`src/rtl/alu_result_drain.sv`:
```
// alu_result_drain: buffers 64-bit ALU results in a small FIFO and drains
// each one onto the 32-bit bus as LO and/or HI words under valid/ready.
// Ports: clk, clr_n (async active-low), in_valid/in_ready/in_c/in_mode (push
// side), bus_valid/bus_ready/bus_out/bus_sel/bus_last (bus side), count.
// Optional macro ALU_RESULT_FLAGS_EN adds per-entry zero/neg flags on
// bus_zero/bus_neg.
module alu_result_drain #(
    parameter int DATA_W = 32,
    parameter int DEPTH  = 2
) (
    input  logic                      clk,
    input  logic                      clr_n,
    input  logic                      in_valid,
    output logic                      in_ready,
    input  logic [2*DATA_W-1:0]       in_c,
    input  logic [1:0]                in_mode,
    output logic                      bus_valid,
    input  logic                      bus_ready,
    output logic [DATA_W-1:0]         bus_out,
    output logic                      bus_sel,
    output logic                      bus_last,
`ifdef ALU_RESULT_FLAGS_EN
    output logic                      bus_zero,
    output logic                      bus_neg,
`endif
    output logic [$clog2(DEPTH):0]    count
);

    localparam int PW = $clog2(DEPTH);
    localparam int CW = PW + 1;

    localparam logic [1:0] M_LO   = 2'b00;
    localparam logic [1:0] M_HI   = 2'b01;
    localparam logic [1:0] M_LOHI = 2'b10;
    localparam logic [1:0] M_DROP = 2'b11;

    typedef enum logic [1:0] {
        S_IDLE,
        S_LO,
        S_HI
    } state_e;

    state_e          state_q, state_d;
    logic [PW-1:0]   wr_ptr_q, wr_ptr_d;
    logic [PW-1:0]   rd_ptr_q, rd_ptr_d;
    logic [CW-1:0]   count_q, count_d;

    logic [2*DATA_W-1:0] mem_c_q    [DEPTH];
    logic [1:0]          mem_mode_q [DEPTH];

    logic                push;
    logic                pop;
    logic [PW-1:0]       rd_nxt;
    logic [1:0]          head_mode;
    logic [2*DATA_W-1:0] head_c;
    logic                nxt_avail;
    logic [1:0]          nxt_mode;
    state_e              nxt_first;

    // First bus state of an entry; discard entries are handled from IDLE.
    function automatic state_e first_state(input logic [1:0] m);
        state_e s;
        unique case (m)
            M_HI:    s = S_HI;
            M_DROP:  s = S_IDLE;
            default: s = S_LO;
        endcase
        return s;
    endfunction

    assign in_ready  = (count_q < CW'(DEPTH));
    assign push      = in_valid & in_ready;
    assign rd_nxt    = rd_ptr_q + PW'(1);
    assign head_mode = mem_mode_q[rd_ptr_q];
    assign head_c    = mem_c_q[rd_ptr_q];
    assign count     = count_q;

    // Entry that follows the head: already stored, or being pushed now
    // (forwarded so a pop never leaves a bubble when work is arriving).
    always_comb begin
        nxt_avail = 1'b0;
        nxt_mode  = M_DROP;
        if (count_q > CW'(1)) begin
            nxt_avail = 1'b1;
            nxt_mode  = mem_mode_q[rd_nxt];
        end else if (push) begin
            nxt_avail = 1'b1;
            nxt_mode  = in_mode;
        end
        nxt_first = nxt_avail ? first_state(nxt_mode) : S_IDLE;
    end

    always_comb begin
        state_d   = state_q;
        pop       = 1'b0;
        bus_valid = 1'b0;
        bus_out   = '0;
        bus_sel   = 1'b0;
        bus_last  = 1'b0;
        unique case (state_q)
            S_IDLE: begin
                if (count_q != '0) begin
                    unique case (head_mode)
                        M_DROP: begin
                            pop     = 1'b1;
                            state_d = nxt_first;
                        end
                        M_HI:    state_d = S_HI;
                        default: state_d = S_LO;
                    endcase
                end
            end
            S_LO: begin
                bus_valid = 1'b1;
                bus_out   = head_c[DATA_W-1:0];
                bus_last  = (head_mode == M_LO);
                if (bus_ready) begin
                    if (head_mode == M_LOHI) begin
                        state_d = S_HI;
                    end else begin
                        pop     = 1'b1;
                        state_d = nxt_first;
                    end
                end
            end
            S_HI: begin
                bus_valid = 1'b1;
                bus_sel   = 1'b1;
                bus_out   = head_c[2*DATA_W-1:DATA_W];
                bus_last  = 1'b1;
                if (bus_ready) begin
                    pop     = 1'b1;
                    state_d = nxt_first;
                end
            end
            default: state_d = S_IDLE;
        endcase
    end

    always_comb begin
        wr_ptr_d = push ? wr_ptr_q + PW'(1) : wr_ptr_q;
        rd_ptr_d = pop ? rd_nxt : rd_ptr_q;
        count_d  = count_q;
        unique case ({push, pop})
            2'b10:   count_d = count_q + CW'(1);
            2'b01:   count_d = count_q - CW'(1);
            default: count_d = count_q;
        endcase
    end

    always_ff @(posedge clk or negedge clr_n) begin
        if (!clr_n) begin
            state_q  <= S_IDLE;
            wr_ptr_q <= '0;
            rd_ptr_q <= '0;
            count_q  <= '0;
        end else begin
            state_q  <= state_d;
            wr_ptr_q <= wr_ptr_d;
            rd_ptr_q <= rd_ptr_d;
            count_q  <= count_d;
        end
    end

    // Storage is intentionally not reset.
    always_ff @(posedge clk) begin
        if (push) begin
            mem_c_q[wr_ptr_q]    <= in_c;
            mem_mode_q[wr_ptr_q] <= in_mode;
        end
    end

`ifdef ALU_RESULT_FLAGS_EN
    logic mem_zero_q [DEPTH];
    logic mem_neg_q  [DEPTH];

    always_ff @(posedge clk) begin
        if (push) begin
            mem_zero_q[wr_ptr_q] <= (in_c == '0);
            mem_neg_q[wr_ptr_q]  <= in_c[2*DATA_W-1];
        end
    end

    assign bus_zero = bus_valid & mem_zero_q[rd_ptr_q];
    assign bus_neg  = bus_valid & mem_neg_q[rd_ptr_q];
`endif

endmodule
```
`config.mk`:
```
export PLATFORM = asap7
export DESIGN_NAME = alu_result_drain
export DESIGN_NICKNAME = d
export VERILOG_FILES = /design/src/rtl/alu_result_drain.sv
export SDC_FILE = /design/constraint.sdc
export NUM_CORES = 1
export LEC_CHECK = 0
export ABC_AREA = 1
export BUFFER_PORTS_ARGS = -buffer_cell BUFx4_ASAP7_75t_R
export CAP_MARGIN = 20
export CORE_ASPECT_RATIO = 1.4
export CORE_MARGIN = 1
export CORE_UTILIZATION = 25
export CORNER = BC
export CTS_CLUSTER_SIZE = 40
export DETAILED_ROUTE_END_ITERATION = 8
export PLACE_DENSITY = 0.44
export SLEW_MARGIN = 20
export SYNTH_ARGS = -nofsm -noshare
export SYNTH_HDL_FRONTEND = slang
export SYNTH_SLANG_ARGS = --single-unit
```
`constraint.sdc`:
```
# times in ps, capacitances in fF
create_clock -name clk -period 210 [get_ports clk]
set_clock_uncertainty 15 [all_clocks]
set_input_delay 10.5 -clock clk [delete_from_list [all_inputs] [get_ports clk]]
set_output_delay 10.5 -clock clk [all_outputs]
set_load 1 [all_outputs]
```
==> results of run 1 <==
-- flip-flops by register name, summed over array words and instances (netlist names) --
register and cells:
mem_c_q 128, mem_mode_q 4, count 2, state_q 2
rd_ptr_q 1, wr_ptr_q 1
-- cell type report --
cell class | count | share of cell area (%)
sequential | 138 | 28.3
clock buffer | 23 | 5.00
tap | 168 | 3.40
tie | 6 | 0.182
multi-input combinational | 479 | 32.3
timing repair buffer | 471 | 28.7
inverter | 49 | 1.56
clock inverter | 9 | 0.567
-- Yosys cell counts --
cell         count  area, µm²
NAND2x1        174       15.2
DFFHQNx1       132       38.5
OA21x2          99       10.1
AO21x1          68       5.95
INVx1           47       2.06
NOR2x1          45       3.94
BUFx2           41       2.99
AND3x1          32       2.80
AO32x1          32       3.73
AOI21x1         10       1.17
BUFx3            7      0.612
OAI21x1          7      0.816
DFFASRHQNx1      6       2.27
BUFx6f           4      0.583
XOR2x2           4      0.642
AND2x2           2      0.175
NAND2x2          2      0.292
AOI211x1         1      0.175
BUFx4f           1      0.117
INVx2            1     0.0583
INVx3            1     0.0729
NAND3x1          1      0.160
OA211x2          1      0.117
OR2x2            1     0.0875
TIEHIx1          1     0.0437
-- path summary, 6_finish.rpt --
kind                       cells past startpoint  slack, ps             end      startpoint
max                                            6        -37      bus_out[8]        rd_ptr_q
min reg2reg                                    2         30  mem_c_q[0][56]  mem_c_q[0][56]
max reg2reg                                    9        -15        count[0]        rd_ptr_q
min                                            6          1  mem_c_q[0][35]        in_c[35]
max in group asynchronous                      7        156        rd_ptr_q           clr_n
min in group asynchronous                      7          5        count[1]           clr_n
-- kinds of logic (layout without fill, tap and decap cells) --
logic type      after synthesis  in the layout  share of synthesized area [%]
flops                       138            138                           44.0
compound gates              218            218                           23.8
xor+xnor                      4              4                          0.692
other cells                   1              6                         0.0472
buf+inv                     102            552                           7.00
simple gates                257            257                           24.5
-- what timing repair did --
action / in CTS / in global routing
endpoints found under the hold margin: 144 / 86
setup buffers: 16 / 6
cloned: 4 / 1
resized for setup: 57 / 20
hold buffers: 207 / 100
setup endpoints to repair: 35 / 58
pin swaps: 6 / 21
-- per-layer routing --
| layer | track usage, % | vias to the layer above |
|---|---|---|
| M1 | - | 3263 |
| M6 | 0 | 0 |
| M3 | 14.1 | 263 |
| M4 | 2.53 | 62 |
| M2 | 13.6 | 4222 |
| M5 | 2.06 | 0 |
| M7 | 0 | - |
-- per-stage QoR --
step,hold WS (ps),util (%),area [µm²]
2_1_floorplan,-21.4,-,92.9
3_3_place_gp,0.882,29.4,108
3_5_place_dp,1.09,29.4,108
4_1_cts,-44.2,36.8,135
5_1_grt,-0.0290,39.2,144
6_report,1.36,39.2,144
-- worst min-delay path: cells and delay by family --
family,cells,cell delay (ps)
buffers and inverters,4,53
and+or+nand+nor,1,12
AOI/OAI and AO/OA,1,12
-- where the power goes --
group / internal (mW) / total [mW] / switching, mW / leakage (nW)
registers: 1.88 / 2.24 / 0.366 / 20.0
clock network: 1.02 / 1.53 / 0.507 / 7.90
logic: 2.11 / 3.67 / 1.57 / 64.0
total: 5.00 / 7.44 / 2.44 / 92.0
==> key figures, run 1 <==
Status
  – Status: complete, but fails checks
  – Failing checks: setup timing

GRT
  – Congestion Overflow GR: 0
  – First-pass GRT wire length: between 3 and 4 mm
  – Pin count of the biggest net entering global routing: 34
  – Tot GR Track Use: ~6.7%
  – Vias in the first global route: between 7000 and 8000

Cells and area
  – Finished Layout Cells: 1343
  – Number of diodes: 0
  – Share of post-route cells with drive strength above 1: 54.0%
  – Synth-to-layout area growth: 55.3%
  – Layout fillers: 1925
  – Most common cell after layout, fill and taps aside: BUFx2
  – Flip-flop and latch area: about 41 µm²
  – Multi-input logic area: 46.5 µm²
  – Layout Nets: between 1000 and 1500
  – Commonest cells after routing, fill and taps aside: 307 x BUFx2, 171 x NAND2x1, 132 x DFFHQNx1, 99 x OA21x2, 94 x BUFx4

Routing
  – Drt drc: 0
  – Final WL: 2.49 mm
  – Top Layer Used: M5
  – Vias: 7810
  – Drt pass-1 iters: 3
  – Routed length per instance: 1.86 µm
  – M4 wire len: between 150 and 200 µm
  – Vias/cell: 5.82
  – M2 wire length: 995 µm
  – M3 wire len: 1.28 mm
  – Initial DRC count: 128
  – Post-route ant nets: 0

Timing
  – Fmax: around 4000 MHz
  – Setup TNS: -1174 ps
  – Min Tclk post-route: 247 ps
  – Count of final hold-check violations: 0
  – Worst rel slew slack: 76.4%
  – Fin worst setup slack: -37.3 ps
  – RSZ-0062 raised after global routing: yes
  – Max Slew Vio Count: 0
  – Crit share post-route: 118%
  – Final setup fails: 39
  – Worst-Margin Slew: approximately 75 ps

Worst setup path
  – Kind of critical path: reg -> out
  – WP buf/inv: 3
  – Kind of cell adding the most delay to the critical path: buffers and inverters
  – Crit start category: register
  – Crit-path cells: BUFx6f -> BUFx12f -> NOR2x1 -> AO21x1 -> AO32x1 -> BUFx4
  – CP Data Required Time: 185 ps
  – Critical Path Max Stage Delay: 45 ps
  – Critical path arrival: around 220 ps
  – Worst path slowest cell: DFFASRHQNx1
  – CP max FO: 14
  – Setup crit end kind: output port

Power and ir drop
  – Worst VDD drop: 16.0 mV
  – Leakage Power: 92.0 nW
  – Pwr/cell area: 51700 nW/µm²
  – Power, Total: 7.44 mW

Die
  – Die X: 18.3 µm
  – Die Footprint: 453 µm²
  – I/O pin total: roughly 110
  – Rows: 84
  – Die Y: 24.8 µm
  – Initial Util: around a quarter
  – Core area: 367 µm²

Logic synthesis
  – #FFs+latches synth: 138
  – Sequential-to-total area share from yosys stat: 44.0%
  – Synth cell types: 25
  – Avg Cell Area, Syn: 0.129 µm²
  – Synth warn: 1
  – Gate Count Post-Synth: 720
  – Mapped Area: between 90 and 100 µm²

Place
  – DP Wirelength: roughly 1.5 mm
  – DP Cell Count: 977
  – Setup WS pre-CTS: 9.96 ps
  – Routability cong.: 0.524
  – Input/output buffers: 107

CTS
  – TritonCTS Buffers: 17
  – Clock transition at path regs: a little under 10 ps
  – Worst skew pair latency: 60 ps
  – Clock Path Buffers: 2
  – Sink Count: between 100 and 150
  – Clk Tree Root Cell: BUFx8
  – CTS tree: built
  – H-Tree Depth: 4

Hold path
  – Worst hold-check path type: in -> reg

Run
  – Max Cap Viol: 0
Note: power is estimated with default switching activity, not from simulation.
==> run 2, diff against run 1 <==
--- a/config.mk
+++ b/config.mk
@@ -5,13 +5,13 @@
 export SDC_FILE = /design/constraint.sdc
 export NUM_CORES = 1
 export LEC_CHECK = 0
-export ABC_AREA = 1
 export BUFFER_PORTS_ARGS = -buffer_cell BUFx4_ASAP7_75t_R
 export CAP_MARGIN = 20
 export CORE_ASPECT_RATIO = 1.4
 export CORE_MARGIN = 1
 export CORE_UTILIZATION = 25
 export CORNER = BC
+export CTS_CLUSTER_DIAMETER = 10
 export CTS_CLUSTER_SIZE = 40
 export DETAILED_ROUTE_END_ITERATION = 8
 export PLACE_DENSITY = 0.44
==> run 2 against run 1 <==
Effect of this change:
- the run still ends with setup timing unresolved
- via count fell by 2.0%
- cell count rose by 1.7%
- sequential share of layout area fell by 1.0 points
- first-iteration DRC count fell by 8.6%
- global-route usage fell by 0.20 points
- maximum frequency fell by 3.3%
- wire length fell by 4.6%
- synthesized cell count fell by 5.3%
- cell area rose by 3.8%
- worst hold slack improved by 0.097 ps
- core utilization rose by 3.0 points
- critical path type unchanged
- critical endpoint is now bus_out[6]
==> key figures, run 2 <==
Status
  – Status: complete, but fails checks
  – Failing checks: setup timing

Worst setup path
  – CP max FO: 8 (-6)
  – CP Data Required Time: 185 ps (about the same)
  – Setup crit end kind: output port
  – Critical path arrival: 230 ps (+8 ps)
  – Crit start category: register
  – Kind of critical path: reg -> out
  – Worst Reg-to-Reg Cells: 8 (-1)

CTS
  – Clock Path Buffers: 2 (unchanged)
  – CTS tree: built
  – H-Tree Depth: 4 (unchanged)
  – Sink Count: 138 (unchanged)
  – Worst skew pair latency: 61 ps (about the same)
  – TritonCTS Buffers: 17 (unchanged)
  – Clk Tree Root Cell: BUFx8
  – Clock transition at path regs: 11 ps (about the same)

Cells and area
  – Share of post-route cells with drive strength above 1: 54.8% (+0.87 points)
  – Most common cell after layout, fill and taps aside: BUFx2
  – Leading registers by flop count: mem_c_q: 128 flops, mem_mode_q: 4 flops
  – Design area: 149 µm² (+3.8%)
  – Synth-to-layout area growth: 66.1%
  – Layout Nets: 1260 (+2.3%)
  – Largest register FFs: 128 (unchanged)
  – Largest register by flop count: mem_c_q
  – Number of diodes: 0 (unchanged)
  – Commonest cells after routing, fill and taps aside: 361 x BUFx2, 141 x AO21x1, 134 x NOR2x1, 132 x DFFHQNx1, 97 x NAND2x1

Die
  – Initial Util: 25.4% (+0.19 points)
  – Rows: 82 (-2.4%)
  – Core area: 354 µm² (-3.7%)
  – Die X: 18.0 µm (-1.3%)
  – Die Footprint: 441 µm² (-2.7%)
  – I/O pin total: 108 (unchanged)
  – Die Y: 24.4 µm (-1.4%)

GRT
  – Congestion Overflow GR: 0 (unchanged)
  – Pin count of the biggest net entering global routing: 38 (+12%)
  – Tot GR Track Use: 6.47% (-0.20 points)
  – Vias in the first global route: 7157 (-1.6%)
  – First-pass GRT wire length: 3.56 mm (-5.3%)

Logic synthesis
  – Avg Cell Area, Syn: 0.132 µm² (+2.4%)
  – Synth area leaders: DFFHQNx1 43%, AO21x1 14%, NOR2x1 13%
  – Gate Count Post-Synth: 682 (-5.3%)
  – Sequential-to-total area share from yosys stat: 45.3% (+1.3 points)
  – Most frequent cell after synthesis: AO21x1
  – Synth warn: 1 (unchanged)
  – Area share of the largest cell type after synthesis: 42.8% (+1.3 points)
  – Synth cell types: 28 (+12%)
  – Mapped Area: 89.9 µm² (-3.0%)
  – Ys flop type: DFFHQNx1
  – Most common library cells after synthesis: 141 x AO21x1, 134 x NOR2x1, 132 x DFFHQNx1
  – Post-synth top area cell: DFFHQNx1
  – FFs w/ async S/R, synth: 4.35% (unchanged)
  – #FFs+latches synth: 138 (unchanged)

Hold path
  – WHS Path Cells: 6 (unchanged)
  – Worst hold-check path type: in -> reg

Routing
  – M3 wire len: 1.25 mm (-1.9%)
  – Post-route ant nets: 0 (unchanged)
  – Vias: 7655 (-2.0%)
  – Final WL: 2.38 mm (-4.6%)
  – Vias/cell: 5.60 (-3.6%)
  – Routed length per instance: 1.74 µm (-6.2%)
  – M2 wire length: 943 µm (-5.2%)
  – M4 wire len: 103 µm (-32%)
  – Initial DRC count: 117 (-8.6%)
  – Drt pass-1 iters: 4 (+1)
  – Drt drc: 0 (unchanged)

Timing
  – Worst rel slew slack: 78.2% (+1.8 points)
  – Fmax: 3910 MHz (-3.3%)
  – Crit share post-route: 122% (+4.0 points)
  – Worst-Margin Slew: 69.6 ps (-5.81 ps)
  – Min Tclk post-route: 256 ps (+8.48 ps)
  – Fin worst setup slack: -45.8 ps (-8.48 ps)
  – Count of final hold-check violations: 0 (unchanged)
  – Final setup fails: 38 (-2.6%)
  – Max Slew Vio Count: 0 (unchanged)
  – RSZ-0062 raised after global routing: yes
  – Hold_ws: 1.46 ps (+0.0967 ps)

Place
  – Input/output buffers: 107 (unchanged)
  – DP Wirelength: 1.44 mm (-6.1%)
  – Routability cong.: 0.508 (-3.0%)
  – Placed inst area: 107 µm² (-0.93%)

Power and ir drop
  – Power, Total: 7.96 mW (+6.9%)
  – Leakage Power: 97.5 nW (+6.0%)
  – Worst VDD drop: 14.0 mV (-12%)
  – Pwr/cell area: 53300 nW/µm² (+3.0%)

Run
  – Max Cap Viol: 0 (unchanged)
[run 2: cell type report]
class                           instances  area, µm²
Tap cell                              164       4.78
Fill cell                            1802        205
Inverter                               11      0.539
Tie cell                                6      0.262
Multi-Input combinational cell        479       46.9
Clock inverter                          5      0.467
Clock buffer                           26       7.38
Sequential cell                       138       40.8
Timing Repair Buffer                  537       48.3
[run 2: worst paths after layout]
path                                start              to  slack [ps]
hold reg to reg            mem_c_q[0][63]  mem_c_q[0][63]          35
setup / recovery                 rd_ptr_q      bus_out[6]         -46
max in group asynchronous           clr_n        wr_ptr_q         154
setup reg to reg                 rd_ptr_q        count[0]         -23
hold / removal                   in_c[56]  mem_c_q[1][56]           1
min in group asynchronous           clr_n        count[1]           5
[run 2: through the flow]
stage / utilization, % / instances / setup TNS [ps] / worst slack (ps)
2_1_floorplan: - / 687 / 0 / 1.94
3_3_place_gp: 30.2 / 950 / -4.90 / -3.71
3_5_place_dp: 30.2 / 950 / -20.3 / -5.58
4_1_cts: 38.6 / 1202 / -1358 / -42.7
5_1_grt: 42.2 / 1366 / -1715 / -54.1
6_report: 42.2 / 1366 / -1452 / -45.8
[run 2: timing repair]
item | in CTS | in global routing
hold buffers | 201 | 160
pin swaps | 73 | 12
setup buffers | 15 | 3
endpoints found under the hold margin | 143 | 75
gates cloned | 5 | 1
setup endpoints to repair | 36 | 42
gates resized for setup | 139 | 13
[run 2: kinds of logic (layout without fill, tap and decap cells)]
| group | after synthesis | after routing | share of synthesized area [%] |
|---|---|---|---|
| AOI/OAI and AO/OA | 185 | 185 | 20.4 |
| xor gates and xnor gates | 5 | 5 | 0.892 |
| other | 1 | 6 | 0.0486 |
| DFF | 138 | 138 | 45.3 |
| and+or+nand+nor | 289 | 289 | 28.3 |
| buffers and inverters | 64 | 579 | 5.03 |
[run 2: layer usage]
metal / vias up / track usage [%] / share of wire (%)
M1: 3302 / - / -
M2: 4076 / 13.1 / 40
M3: 207 / 14.0 / 53
M4: 68 / 1.86 / 4.3
M5: 2 / 2.52 / 3.3
M6: 0 / 0 / 0
M7: - / 0 / 0
[run 2: critical path, cell delays in order, from the launching register on]
cell         delay (ps)
DFFASRHQNx1          51
INVx2                20
BUFx6f               20
BUFx12f              21
NAND2x1               7
AO33x2               29
BUFx6f               13
[run 2: power by group]
part,total (mW),internal [mW],switching (mW)
Sequential,2.44,1.95,0.487
Combinational,4.01,2.43,1.58
Clock,1.50,1.02,0.485
==> run 3, diff against run 2 <==
--- a/config.mk
+++ b/config.mk
@@ -14,7 +14,7 @@
 export CTS_CLUSTER_DIAMETER = 10
 export CTS_CLUSTER_SIZE = 40
 export DETAILED_ROUTE_END_ITERATION = 8
-export PLACE_DENSITY = 0.44
+export PLACE_DENSITY = 0.42
 export SLEW_MARGIN = 20
 export SYNTH_ARGS = -nofsm -noshare
 export SYNTH_HDL_FRONTEND = slang
==> constraint.sdc (replaced) <==
# times in ps, capacitances in fF
create_clock -name clk -period 270 [get_ports clk]
set_clock_uncertainty 15 [all_clocks]
set_input_delay 13.5 -clock clk [delete_from_list [all_inputs] [get_ports clk]]
set_output_delay 13.5 -clock clk [all_outputs]
set_load 1 [all_outputs]
==> run 3 against run 2 <==
Effect of this change:
- the run ends with hold timing unresolved
- non-clock buffer count decreased by 58
- setup slack improved by 54 ps
- sequential power decreased by 22%
- count of clock-buffer cells in the layout decreased by 3
- critical path type unchanged
- critical endpoint is now bus_out[31]
==> key figures, run 3 (synthesis gave the netlist of run 2 again) <==
Cells and area
  – Commonest cells after routing, fill and taps aside: 344 x BUFx2, 141 x AO21x1, 134 x NOR2x1, 132 x DFFHQNx1, 108 x NAND2x1
  – Share of post-route cells with drive strength above 1: 51.6% (-3.2 points)
  – Largest register by flop count: mem_c_q
  – Synth-to-layout area growth: 55.4%
  – Leading registers by flop count: mem_c_q: 128 flops, mem_mode_q: 4 flops
  – Final core occ: 39.5% (-2.7 points)
  – Layout Nets: 1202 (-4.6%)
  – Number of diodes: 0 (unchanged)
  – Most common cell after layout, fill and taps aside: BUFx2
  – Largest register FFs: 128 (unchanged)

GRT
  – Tot GR Track Use: 6.08% (-0.40 points)
  – Pin count of the biggest net entering global routing: 40 (+5.3%)
  – First-pass GRT wire length: 3.39 mm (-4.8%)
  – Vias in the first global route: 6844 (-4.4%)
  – Congestion Overflow GR: 0 (unchanged)

Place
  – Input/output buffers: 107 (unchanged)
  – Routability cong.: 0.518 (+2.1%)
  – Setup WS pre-CTS: 33.1 ps (+38.7 ps)
  – DP Wirelength: 1.40 mm (-2.9%)

Routing
  – M4 wire len: 158 µm (+53%)
  – Drt drc: 0 (unchanged)
  – Vias/cell: 5.79 (+3.3%)
  – Routed length per instance: 1.70 µm (-2.3%)
  – Post-route ant nets: 0 (unchanged)
  – Final WL: 2.23 mm (-6.4%)
  – Vias: 7577 (-1.0%)
  – Initial DRC count: 142 (+21%)
  – M3 wire len: 1.07 mm (-15%)
  – M2 wire length: 935 µm (-0.85%)
  – Drt pass-1 iters: 4 (unchanged)

Power and ir drop
  – Leakage Power: 87.7 nW (-10%)
  – Pwr/cell area: 40900 nW/µm² (-23%)
  – Power, Total: 5.72 mW (-28%)
  – Worst VDD drop: 10.6 mV (-24%)

Die
  – Die Y: 24.4 µm (unchanged)
  – I/O pin total: 108 (unchanged)
  – Rows: 82 (unchanged)
  – Die Footprint: 441 µm² (unchanged)
  – Initial Util: 25.4% (unchanged)
  – Die X: 18.0 µm (unchanged)
  – Core area: 354 µm² (unchanged)

CTS
  – CTS tree: built
  – TritonCTS Buffers: 17 (unchanged)
  – Worst skew pair latency: 57 ps (-4 ps)
  – H-Tree Depth: 4 (unchanged)
  – Clock Path Buffers: 2 (unchanged)
  – Clk Tree Root Cell: BUFx8
  – Clock transition at path regs: 11 ps (about the same)
  – Sink Count: 138 (unchanged)

Timing
  – RSZ-0062 raised after global routing: no
  – Count of final hold-check violations: 3 (+3)
  – Hold_ws: -0.849 ps (-2.31 ps)
  – Max Slew Vio Count: 0 (unchanged)
  – Fin worst setup slack: 8.61 ps (+54.4 ps)
  – Final setup fails: 0 (-100%)
  – Setup TNS: 0 ps (+1452 ps)
  – Worst-Margin Slew: 84.1 ps (+14.4 ps)
  – Worst rel slew slack: 73.7% (-4.5 points)
  – Min Tclk post-route: 261 ps
  – Crit share post-route: 96.8%
  – Fmax: 3830 MHz

Worst setup path
  – CP Data Required Time: 242 ps (+57 ps)
  – Kind of critical path: reg -> out
  – R2r startpoint: rd_ptr_q
  – Setup crit end kind: output port
  – Worst Reg-to-Reg Cells: 8 (unchanged)
  – Crit start category: register
  – R2R Setup Slk: 31 ps (+54 ps)
  – Critical path arrival: 233 ps (+3 ps)
  – R2r endpoint: count[1]
  – CP max FO: 34 (+26)

Run
  – Max Cap Viol: 0 (unchanged)

Hold path
  – Hold path start: in_c[0]
  – WHS Path Cells: 6 (unchanged)
  – Worst hold-check path type: in -> reg
  – Hold Crit Endpoint: mem_c_q[1][0]

Status
  – Status: complete, but fails checks
  – Failing checks: hold timing
## run 3: cell types whose count changed in the layout (fill, tap and decap cells not counted), moves of 4 or more
| cell | delta |
|---|---|
| NAND2x2 | -11 |
| BUFx4 | +35 |
| BUFx4f | -5 |
| NAND2x1 | +11 |
| BUFx12f | -11 |
| BUFx2 | -17 |
| BUFx6f | -45 |
| BUFx3 | -16 |
| BUFx12 | -4 |
## run 3: stage by stage
stage / hold WS (ps) / cell area, µm² / instances
6_report: -0.849 / 140 / 1309
2_1_floorplan: -18.4 / 90.1 / 687
4_1_cts: -43.3 / 127 / 1157
3_3_place_gp: 2.06 / 105 / 927
5_1_grt: 0.147 / 140 / 1309
3_5_place_dp: 1.78 / 105 / 927
## run 3: worst max path at each step
stage                     startpoint          end  slack (ps)  cells after the start
after floorplan             rd_ptr_q     count[1]          62                      7
after global placement      rd_ptr_q   state_q[1]          34                      7
after detailed placement    rd_ptr_q   state_q[1]          33                      7
after CTS                 state_q[0]  bus_out[31]         0.7                      4
after global routing        rd_ptr_q  bus_out[11]           1                      5
final                     state_q[0]  bus_out[31]           9                      4
## run 3: area by class of cell
| cell class | instances | area [µm²] |
|---|---|---|
| Inverter | 11 | 0.525 |
| Tap cell | 164 | 4.78 |
| Fill cell | 1747 | 214 |
| Timing Repair Buffer | 479 | 39.4 |
| Clock inverter | 9 | 0.831 |
| Sequential cell | 138 | 40.8 |
| Tie cell | 6 | 0.262 |
| Multi-Input combinational cell | 479 | 46.0 |
| Clock buffer | 23 | 7.16 |
## run 3: what timing repair did
| action | CTS | global route |
|---|---|---|
| gates resized for setup | 2 | 29 |
| pin swaps | 2 | 22 |
| endpoints found under the setup margin | 32 | 29 |
| hold endpoints to repair | 144 | 71 |
| hold buffers | 195 | 148 |
| gates cloned | 0 | 1 |
| setup buffers | 3 | 3 |
## run 3: worst max-delay path: stages, from the launching register on
cell         delay, ps
DFFASRHQNx1         54
AND2x2              24
BUFx4f              28
AO33x2              39
BUFx4               19
## run 3: power by group
group	switching [mW]	internal, mW
Sequential	0.378	1.52
Combinational	1.10	1.54
Clock	0.393	0.793
## run 3: routing by layer
layer / vias up / track usage, % / share of wire, %
M1: 3187 / - / -
M2: 3985 / 13.9 / 42
M3: 344 / 11.8 / 48
M4: 61 / 2.17 / 7.1
M5: 0 / 1.89 / 2.9
M6: 0 / 0 / 0
M7: - / 0 / 0
